===== src/rtl/pc_sequencer_pkg.sv =====
// Shared definitions for the program-counter sequencer and its return stack.
package pc_sequencer_pkg;

    localparam int unsigned PC_W_DEF  = 11;
    localparam int unsigned OFF_W_DEF = 10;
    localparam int unsigned DEPTH_DEF = 4;
    localparam int unsigned DEPTH_W   = 3;

    typedef enum logic [1:0] {
        OP_NEXT = 2'b00,
        OP_JUMP = 2'b01,
        OP_CALL = 2'b10,
        OP_RET  = 2'b11
    } op_code_e;

    typedef enum logic [1:0] {
        ST_RUN   = 2'b00,
        ST_WAIT  = 2'b01,
        ST_FAULT = 2'b10
    } state_e;

endpackage


===== src/rtl/pc_sequencer_if.sv =====
// Op handshake plus return-stack (BSR) strobe/data bundle.
interface pc_sequencer_if
    import pc_sequencer_pkg::*;
#(
    parameter int unsigned PC_W  = PC_W_DEF,
    parameter int unsigned OFF_W = OFF_W_DEF
);

    logic             op_valid;
    logic [1:0]       op_code;
    logic [OFF_W-1:0] op_offset;
    logic             op_ready;
    logic             bsr_enable;
    logic             bsr_branch;
    logic             bsr_return;
    logic [OFF_W-1:0] bsr_s;
    logic [PC_W-1:0]  bsr_old_pc;
    logic [PC_W-1:0]  bsr_new_pc;

    // Op issuer and return stack side
    modport master (
        output op_valid, op_code, op_offset, bsr_new_pc,
        input  op_ready, bsr_enable, bsr_branch, bsr_return, bsr_s, bsr_old_pc
    );

    // Sequencer side
    modport slave (
        input  op_valid, op_code, op_offset, bsr_new_pc,
        output op_ready, bsr_enable, bsr_branch, bsr_return, bsr_s, bsr_old_pc
    );

endinterface


===== src/rtl/pc_sequencer.sv =====
// Program-counter sequencer: issues one control-flow op at a time, drives the
// return stack strobes and tracks call depth, faulting on over/underflow.
module pc_sequencer
    import pc_sequencer_pkg::*;
#(
    parameter int unsigned PC_W  = PC_W_DEF,
    parameter int unsigned OFF_W = OFF_W_DEF,
    parameter int unsigned DEPTH = DEPTH_DEF
) (
    input  logic               clk,
    input  logic               reset,
    pc_sequencer_if.slave      bus,
    output logic [PC_W-1:0]    pc,
    output logic [DEPTH_W-1:0] depth,
    output logic               fault
);

    state_e             state, next_state;
    logic [PC_W-1:0]    pc_q, pc_d;
    logic [DEPTH_W-1:0] depth_q, depth_d;
    logic               fault_q, fault_d;
    logic               branch_q, branch_d;
    logic               return_q, return_d;
    logic [OFF_W-1:0]   s_q, s_d;
    logic [PC_W-1:0]    old_q, old_d;
    logic               ready_q;
    logic               enable_q;

    // State and datapath registers; a strobe in flight is dropped on reset
    always_ff @(posedge clk) begin
        if (reset) begin
            state    <= ST_RUN;
            pc_q     <= '0;
            depth_q  <= '0;
            fault_q  <= 1'b0;
            branch_q <= 1'b0;
            return_q <= 1'b0;
            s_q      <= '0;
            old_q    <= '0;
            ready_q  <= 1'b1;
            enable_q <= 1'b1;
        end else begin
            state    <= next_state;
            pc_q     <= pc_d;
            depth_q  <= depth_d;
            fault_q  <= fault_d;
            branch_q <= branch_d;
            return_q <= return_d;
            s_q      <= s_d;
            old_q    <= old_d;
            ready_q  <= (next_state == ST_RUN);
            enable_q <= (next_state != ST_FAULT);
        end
    end

    // Next-state and datapath update; WAIT spans the strobe cycle and the load cycle
    always_comb begin
        next_state = state;
        pc_d       = pc_q;
        depth_d    = depth_q;
        fault_d    = fault_q;
        branch_d   = 1'b0;
        return_d   = 1'b0;
        s_d        = s_q;
        old_d      = old_q;
        unique case (state)
            ST_RUN: begin
                if (bus.op_valid) begin
                    unique case (op_code_e'(bus.op_code))
                        OP_NEXT: pc_d = pc_q + PC_W'(1);
                        OP_JUMP: pc_d = pc_q + PC_W'(bus.op_offset);
                        OP_CALL: begin
                            if (depth_q < DEPTH_W'(DEPTH)) begin
                                branch_d   = 1'b1;
                                old_d      = pc_q;
                                s_d        = bus.op_offset;
                                depth_d    = depth_q + DEPTH_W'(1);
                                next_state = ST_WAIT;
                            end else begin
                                fault_d    = 1'b1;
                                next_state = ST_FAULT;
                            end
                        end
                        OP_RET: begin
                            if (depth_q != '0) begin
                                return_d   = 1'b1;
                                depth_d    = depth_q - DEPTH_W'(1);
                                next_state = ST_WAIT;
                            end else begin
                                fault_d    = 1'b1;
                                next_state = ST_FAULT;
                            end
                        end
                        default: ;
                    endcase
                end
            end
            ST_WAIT: begin
                // Strobe cycle still in progress: the stack answers on the next cycle
                if (!(branch_q || return_q)) begin
                    pc_d       = bus.bsr_new_pc;
                    next_state = ST_RUN;
                end
            end
            ST_FAULT: ;
            default: next_state = ST_FAULT;
        endcase
    end

    assign pc             = pc_q;
    assign depth          = depth_q;
    assign fault          = fault_q;
    assign bus.op_ready   = ready_q;
    assign bus.bsr_enable = enable_q;
    assign bus.bsr_branch = branch_q;
    assign bus.bsr_return = return_q;
    assign bus.bsr_s      = s_q;
    assign bus.bsr_old_pc = old_q;

endmodule


===== src/flat_wrapper.sv =====
// flat-port wrapper written by rule: the top's interface ports become plain ports
module pc_sequencer_flat import pc_sequencer_pkg::*;
#(
    parameter int unsigned PC_W  = PC_W_DEF,
    parameter int unsigned OFF_W = OFF_W_DEF,
    parameter int unsigned DEPTH = DEPTH_DEF
)
  (clk, reset, pc, depth, fault, bus_op_valid, bus_op_code, bus_op_offset, bus_bsr_new_pc, bus_op_ready, bus_bsr_enable, bus_bsr_branch, bus_bsr_return, bus_bsr_s, bus_bsr_old_pc);
  pc_sequencer_if #(.PC_W(PC_W), .OFF_W(OFF_W)) bus_i ();
  input  logic clk;
  input  logic reset;
  output logic [PC_W-1:0] pc;
  output logic [DEPTH_W-1:0] depth;
  output logic fault;
  input wire logic [$bits(bus_i.op_valid)-1:0] bus_op_valid;
  input wire logic [$bits(bus_i.op_code)-1:0] bus_op_code;
  input wire logic [$bits(bus_i.op_offset)-1:0] bus_op_offset;
  input wire logic [$bits(bus_i.bsr_new_pc)-1:0] bus_bsr_new_pc;
  output wire logic [$bits(bus_i.op_ready)-1:0] bus_op_ready;
  output wire logic [$bits(bus_i.bsr_enable)-1:0] bus_bsr_enable;
  output wire logic [$bits(bus_i.bsr_branch)-1:0] bus_bsr_branch;
  output wire logic [$bits(bus_i.bsr_return)-1:0] bus_bsr_return;
  output wire logic [$bits(bus_i.bsr_s)-1:0] bus_bsr_s;
  output wire logic [$bits(bus_i.bsr_old_pc)-1:0] bus_bsr_old_pc;
  assign bus_i.op_valid = bus_op_valid;
  assign bus_i.op_code = bus_op_code;
  assign bus_i.op_offset = bus_op_offset;
  assign bus_i.bsr_new_pc = bus_bsr_new_pc;
  assign bus_op_ready = bus_i.op_ready;
  assign bus_bsr_enable = bus_i.bsr_enable;
  assign bus_bsr_branch = bus_i.bsr_branch;
  assign bus_bsr_return = bus_i.bsr_return;
  assign bus_bsr_s = bus_i.bsr_s;
  assign bus_bsr_old_pc = bus_i.bsr_old_pc;
  pc_sequencer #(.PC_W(PC_W), .OFF_W(OFF_W), .DEPTH(DEPTH)) u_core (.clk(clk), .reset(reset), .bus(bus_i), .pc(pc), .depth(depth), .fault(fault));
endmodule

===== config.mk =====
export PLATFORM = asap7
export DESIGN_NAME = pc_sequencer_flat
export DESIGN_NICKNAME = d
export VERILOG_FILES = /design/src/rtl/pc_sequencer_pkg.sv /design/src/rtl/pc_sequencer_if.sv /design/src/rtl/pc_sequencer.sv /design/src/flat_wrapper.sv
export SDC_FILE = /design/constraint.sdc
export NUM_CORES = 1
export LEC_CHECK = 0
export ABC_CLOCK_PERIOD_IN_PS = 350
export BUFFER_PORTS_ARGS = -buffer_cell BUFx2_ASAP7_75t_R
export CAP_MARGIN = 25
export CORE_UTILIZATION = 25
export CORNER = TC
export CTS_CLUSTER_SIZE = 10
export DETAILED_ROUTE_END_ITERATION = 10
export PLACE_DENSITY_LB_ADDON = 0.1
export SLEW_MARGIN = 20
export SYNTH_ARGS = -nofsm -noshare
export SYNTH_HDL_FRONTEND = slang
export SYNTH_SLANG_ARGS = --single-unit

===== constraint.sdc =====
# times in ps, capacitances in fF
create_clock -name clk -period 350 [get_ports clk]
set_input_delay 52.5 -clock clk [delete_from_list [all_inputs] [get_ports clk]]
set_output_delay 52.5 -clock clk [all_outputs]
set_load 1 [all_outputs]

==> results of run 1 <==
-- routing by layer --
layer | routed length, um | vias to the layer above
M1 | - | 1161
M5 | 34 | 0
M7 | 0 | -
M4 | 53 | 36
M2 | 438 | 1624
M6 | 0 | 0
M3 | 477 | 120
-- flip-flops by register name (all words and copies together), names as in the netlist --
name and count:
u_core.bus.bsr_branch 1, u_core.bus.bsr_enable 1, u_core.bus.bsr_old_pc 11, u_core.bus.bsr_return 1
u_core.bus.bsr_s 10, u_core.bus.op_ready 1, u_core.depth 3, u_core.fault 1
u_core.pc 11, u_core.state 2
-- power groups by stage --
| stage | logic (mW) | registers, mW | clock network (mW) |
|---|---|---|---|
| after floorplan | 0.0682 | 0.166 | 0 |
| after global placement | 0.0929 | 0.167 | 0 |
| after detailed placement | 0.0928 | 0.167 | 0 |
| after CTS | 0.0932 | 0.160 | 0.0965 |
| after global routing | 0.0974 | 0.161 | 0.101 |
| final | 0.0920 | 0.160 | 0.0941 |
-- metrics by stage --
step | cells | cell area [um^2] | total power, mW | util | worst slack, ps
after global placement | 456 | 45.02 | 0.2595 | 0.3023 | -0.3366
after global routing | 464 | 45.91 | 0.3598 | 0.3083 | 10.31
after CTS | 464 | 45.91 | 0.3502 | 0.3083 | 17.76
after detailed placement | 456 | 45.02 | 0.2594 | 0.3023 | -3.128
final | 464 | 45.91 | 0.3465 | 0.3083 | 16.96
after floorplan | 304 | 37.92 | 0.2340 | - | 0.03289
-- area by class of cell --
class                   count  area [um^2]
clock buffers               7       0.7873
clock inverters             1       0.1021
fillers                   741        103.0
inverters                  53        2.406
multi-input cells         193        21.81
flip-flops and latches     42        12.25
well taps                  90        2.624
repair buffers             78        5.934
-- worst max-delay path: stages, from the launching register on --
cell and delay (ps):
DFFHQNx1 63, AO31x2 36, FAx1 27, AND4x1 27, OR4x1 43, AO31x2 25
AO32x2 39, AO221x1 30, AO32x2 37
-- worst max-delay path by stage --
stage / cells past startpoint / from / slack, ps / end
after detailed placement: 10 / bus_op_offset[0] / -3 / u_core.pc[10]
after floorplan: 11 / bus_op_code[1] / 0.03 / u_core.pc[10]
after global placement: 10 / bus_op_offset[0] / -0.3 / u_core.pc[10]
final: 8 / u_core.pc[0] / 17 / u_core.pc[10]
after global routing: 8 / u_core.pc[0] / 10 / u_core.pc[10]
after CTS: 8 / u_core.pc[0] / 18 / u_core.pc[10]
-- kinds of logic (layout without fill, tap and decap cells) --
logic type,count (synthesis),after routing
AOI/OAI and AO/OA,81,81
xor gates and xnor gates,17,17
adders and majority gates,3,3
buffers and inverters,69,139
DFF,42,42
and+or+nand+nor,92,92
-- cell usage in the layout, fill, tap and decap left out, types with 2 or more instances in the layout --
cell type  instances
AND2x2            14
AND3x1            16
AND3x2             2
AND4x1             5
AND4x2             3
AO21x1            10
AO22x1             2
AO31x2             3
AO32x2             2
AOI211x1           2
AOI21x1            8
BUFx2             66
BUFx3             12
BUFx4              5
DFFHQNx1          42
INVx1             50
INVx2              2
INVx5              2
MAJx2              2
NAND2x1           22
NOR2x1             3
OA211x2           33
OA21x2             8
OA31x2             3
OAI21x1            4
OAI22x1            2
OR2x2              9
OR3x1             12
OR4x1              2
XNOR2x1            3
XNOR2x2           11
XOR2x2             2
==> results.json, run 1 <==
{
  "outcome": "finished, final reports clean",
  "synth_top_area_frac": 0.3230,
  "slew_violations": 0,
  "fp.dieW_um": 14.32,
  "portBuffers": 65,
  "p_leak_nw": 42.85,
  "drt-wirelength-per-cell_um": 2.164,
  "async_flop_share": 0,
  "grt_pass1_wl_mm": 1.520,
  "finalSetupViolCount": 0,
  "period_needed_ps": 333.0,
  "pwr-share-seq": 0.463,
  "finClkSkew_ps": 4.506,
  "synth_xor_area_frac": 0.07343,
  "swShare": 0.2993,
  "grt_pass1_vias": 2786,
  "powerDensity_mw_per_mm2": 7546,
  "synth_comb_area_leader": "compound AO/OA/AOI/OAI gates",
  "worst_hold_slack_ps": 17.45,
  "grtUsagem4": 0.02333,
  "p_clk_frac": 0.272,
  "cts_buffers": 5,
  "drv_cap": 0,
  "postCtsSetupRepairBufs": 0,
  "fin_crit_sh": 0.9516,
  "cts-resized-gates": 0,
  "yosysMostFrequentCell": "INVx1",
  "ios": 66,
  "final_nets": 400,
  "drtIter0Drc": 20,
  "synth_cell_types": 43,
  "r2r_slack_ps": 17,
  "clock_sinks": 42,
  "synth_simple_gate_area_frac": 0.2241,
  "dp_hpwl_um": 764,
  "synth_top_cells_by_area": "DFFHQNx1, OA211x2, INVx1",
  "route.detailed.drc": 0,
  "synth_fp_nets": 331,
  "syn_area_per_cell_um2": 0.1247,
  "avgViaCountPerCell": 6.338,
  "setup_tns_ps": 0,
  "place.gp.congestion": 0.5481,
  "max-vdd-ir-drop_uv": 2004,
  "track_usage": 0.06029,
  "crit_path_end_kind": "register",
  "p_int_mw": 0.2427,
  "dr.pass1.iters": 4,
  "maxSlewHeadroom": 0.6470,
  "worstHoldPathCells": 2,
  "min_to": "u_core.fault",
  "combPwrFrac": 0.265,
  "synth_cells": 304,
  "min-delay-start": "reset",
  "synth-compound-area-share": 0.2653,
  "syn2layout_area_growth_pct": 21.07,
  "ctsHoldBuffers": 0,
  "yosysSeqAreaShare": 0.3230,
  "synthTopCellsByCount": "INVx1, DFFHQNx1, OA211x2, NAND2x1, AND3x1",
  "cts_root_buf": "BUFx4",
  "hp-class": "primary input to register",
  "antennaDiodeCount": 0,
  "h-tree-depth": 2,
  "grt_max_degree": 27,
  "vias": 2941,
  "clock_tree.buffer_depth": 2,
  "m3_usage": 0.1130,
  "finalHoldViolCount": 0,
  "worst_pin_slew_ps": 113.0,
  "antenna_left": 0,
  "routed_wl_mm": 1.004,
  "crit_fanout": 3,
  "dieHeight_um": 14.32,
  "r2r_end": "u_core.pc[10]",
  "overflow": 0,
  "synth_ff_type": "DFFHQNx1",
  "core-area_um2": 148.9,
  "setup.worst_path.class": "register to register",
  "synthAdderAreaFrac": 0.01230,
  "die_area_um2": 204.9,
  "start_util": 0.2546,
  "insertion_delay_ps": 60,
  "max_freq_mhz": 3003,
  "rows": 45,
  "cts_tree": "done",
  "ys_ff_latch": 42,
  "yosysTopAreaCell": "DFFHQNx1",
  "m2_usage": 0.1370,
  "clkTransAtPathRegs_ps": 27,
  "crit_required_ps": 404,
  "r2r_cells": 8,
  "ys_warn_count": 1,
  "drive_above_1_share": 0.5027,
  "syn_area_um2": 37.92,
  "worstReg2RegStart": "u_core.pc[0]",
  "power.switching_mw": 0.1037,
  "critPathArrivalTime_ps": 388,
  "grt.busiest_layer": "M2",
  "cp-start-kind": "register",
  "rsz0062_at_grt": "false"
}
Note: power is estimated with default switching activity, not from simulation.
==> run 2, diff against run 1 <==
Settings changed: CORE_MARGIN set to 1.2, CTS_BUF_LIST set to BUFx4_ASAP7_75t_R BUFx8_ASAP7_75t_R, CTS_CLUSTER_SIZE 10 to unset.
==> run 2 against run 1 <==
  * Clock-buffer cell count fell by 2
  * Sequential cell count did not move
  * Fmax barely moved
  * First-iteration DRC count rose to 3.6 times the previous value
  * Combinational power rose by 0.5%
==> results.json, run 2 (synthesized netlist as in run 1, its figures left out) <==
{
  "cts-resized-gates": 0,
  "postCtsSetupRepairBufs": 0,
  "antenna_left": 0,
  "maxSlewHeadroom": 0.6547,
  "rsz0062_at_grt": "false",
  "period_needed_ps": 333.0,
  "worstReg2RegStart": "u_core.pc[0]",
  "crit_required_ps": 404,
  "dieHeight_um": 14.72,
  "design_area_um2": 45.77,
  "route.detailed.drc": 0,
  "antennaDiodeCount": 0,
  "clock_tree.buffer_depth": 2,
  "grt_max_degree": 27,
  "start_util": 0.2546,
  "drtIter0Drc": 71,
  "finalHoldViolCount": 0,
  "dp_cells": 458,
  "slew_violations": 0,
  "critPathBufInv": 0,
  "fp.dieW_um": 14.72,
  "min-delay-start": "reset",
  "die_area_um2": 216.6,
  "crit_path_end_kind": "register",
  "placed_area_um2": 45.14,
  "final_common_cell": "BUFx2",
  "clock_sinks": 42,
  "cp_cell_sequence": "AO31x2 -> FAx1 -> AND4x1 -> OR4x1 -> AO31x2 -> AO32x2 -> AO221x1 -> AO32x2",
  "dr.pass1.iters": 2,
  "worst_pin_slew_ps": 110.5,
  "cpLargestDelayFamily": "compound AO/OA/AOI/OAI gates",
  "overflow": 0,
  "cts_tree": "done",
  "slowest_delay_ps": 63,
  "drv_cap": 0,
  "ctsHoldBuffers": 0,
  "cts_root_buf": "BUFx4",
  "syn2layout_area_growth_pct": 20.68,
  "clkTransAtPathRegs_ps": 26,
  "dp_hpwl_um": 781.8,
  "outcome": "finished, final reports clean",
  "worstHoldPathCells": 2,
  "grt_pass1_wl_mm": 1.481,
  "utilization": 0.3073,
  "setup.worst_path.class": "register to register",
  "finalSetupViolCount": 0,
  "grt_pass1_vias": 2778,
  "drt-wirelength-per-cell_um": 2.133,
  "worst_hold_slack_ps": 18.61,
  "min_to": "u_core.fault",
  "r2r_end": "u_core.pc[10]",
  "crit_fanout": 3,
  "track_usage": 0.05617,
  "cp-start-kind": "register",
  "hp-class": "primary input to register",
  "ios": 66,
  "final_nets": 402,
  "max-vdd-ir-drop_uv": 1615,
  "rows": 45,
  "routed_wl_um": 992,
  "avgViaCountPerCell": 6.344,
  "max_freq_mhz": 3003,
  "mostFrequentLayoutCells": "BUFx2, INVx1, DFFHQNx1, OA211x2, NAND2x1",
  "finClkSkew_ps": 3.277,
  "r2r_slack_ps": 17,
  "drive_above_1_share": 0.5040,
  "powerDensity_mw_per_mm2": 7175,
  "r2r_cells": 8,
  "p_leak_nw": 42.63,
  "vias": 2950,
  "fin_crit_sh": 0.9514,
  "insertion_delay_ps": 58,
  "cts_buffers": 5,
  "core-area_um2": 148.9,
  "finalWorstSetupSlack_ps": 17.01,
  "final_cells": 465,
  "post-place-ws_ps": -1.748,
  "place.gp.congestion": 0.5455,
  "portBuffers": 65,
  "h-tree-depth": 2,
  "fillers": 758,
  "critPathArrivalTime_ps": 387,
  "cp_slowest_cell": "DFFHQNx1"
}
==> run 2: changes by cell type in the layout (fill, tap and decap cells not counted) <==
cell	delta
BUFx6f	-1
INVx2	+2
BUFx2	-1
BUFx3	+3
INVx5	-1
BUFx10	-1
==> run 2: worst register-to-register path, stage by stage (launching register included) <==
cell      delay (ps)
DFFHQNx1          63
AO31x2            37
FAx1              27
AND4x1            27
OR4x1             44
AO31x2            25
AO32x2            39
AO221x1           30
AO32x2            37
==> run 2: final cells by class <==
class                   count  area (um^2)  share of cell area
well taps                  90        2.624             0.05734
clock inverters             2       0.1166            0.002549
repair buffers             80        6.051              0.1322
clock buffers               5       0.5103             0.01115
inverters                  53        2.406             0.05256
multi-input cells         193        21.81              0.4766
flip-flops and latches     42        12.25              0.2676
==> run 2: worst max path at each step <==
| stage | start | endpoint | cells past startpoint |
|---|---|---|---|
| 2_1_floorplan | bus_op_code[1] | u_core.pc[10] | 11 |
| 5_1_grt | u_core.pc[0] | u_core.pc[10] | 8 |
| 3_5_place_dp | bus_op_offset[0] | u_core.pc[10] | 10 |
| 6_report | u_core.pc[0] | u_core.pc[10] | 8 |
| 3_3_place_gp | bus_op_offset[0] | u_core.pc[10] | 10 |
| 4_1_cts | u_core.pc[0] | u_core.pc[10] | 8 |
==> run 2: per-layer routing <==
| metal | vias up | track usage | wire [um] |
|---|---|---|---|
| M7 | - | 0 | 0 |
| M6 | 0 | 0 | 0 |
| M5 | 0 | 0.02062 | 42 |
| M4 | 33 | 0.02012 | 63 |
| M3 | 117 | 0.1041 | 437 |
| M2 | 1633 | 0.1298 | 449 |
| M1 | 1167 | - | - |
==> run 2: power breakdown <==
part / internal [mW] / switching (mW) / leakage, nW
Sequential: 0.154 / 0.00632 / 9.33
Combinational: 0.0468 / 0.0457 / 32.6
Clock: 0.0275 / 0.0482 / 0.699
Total: 0.228 / 0.100 / 42.6
==> run 2: per-stage QoR <==
stage / total power [mW] / TNS [ps]
floorplan: 0.2340 / 0
global placement: 0.2600 / 0
detailed placement: 0.2598 / -1.748
CTS: 0.3321 / 0
global route: 0.3412 / 0
finish: 0.3284 / 0
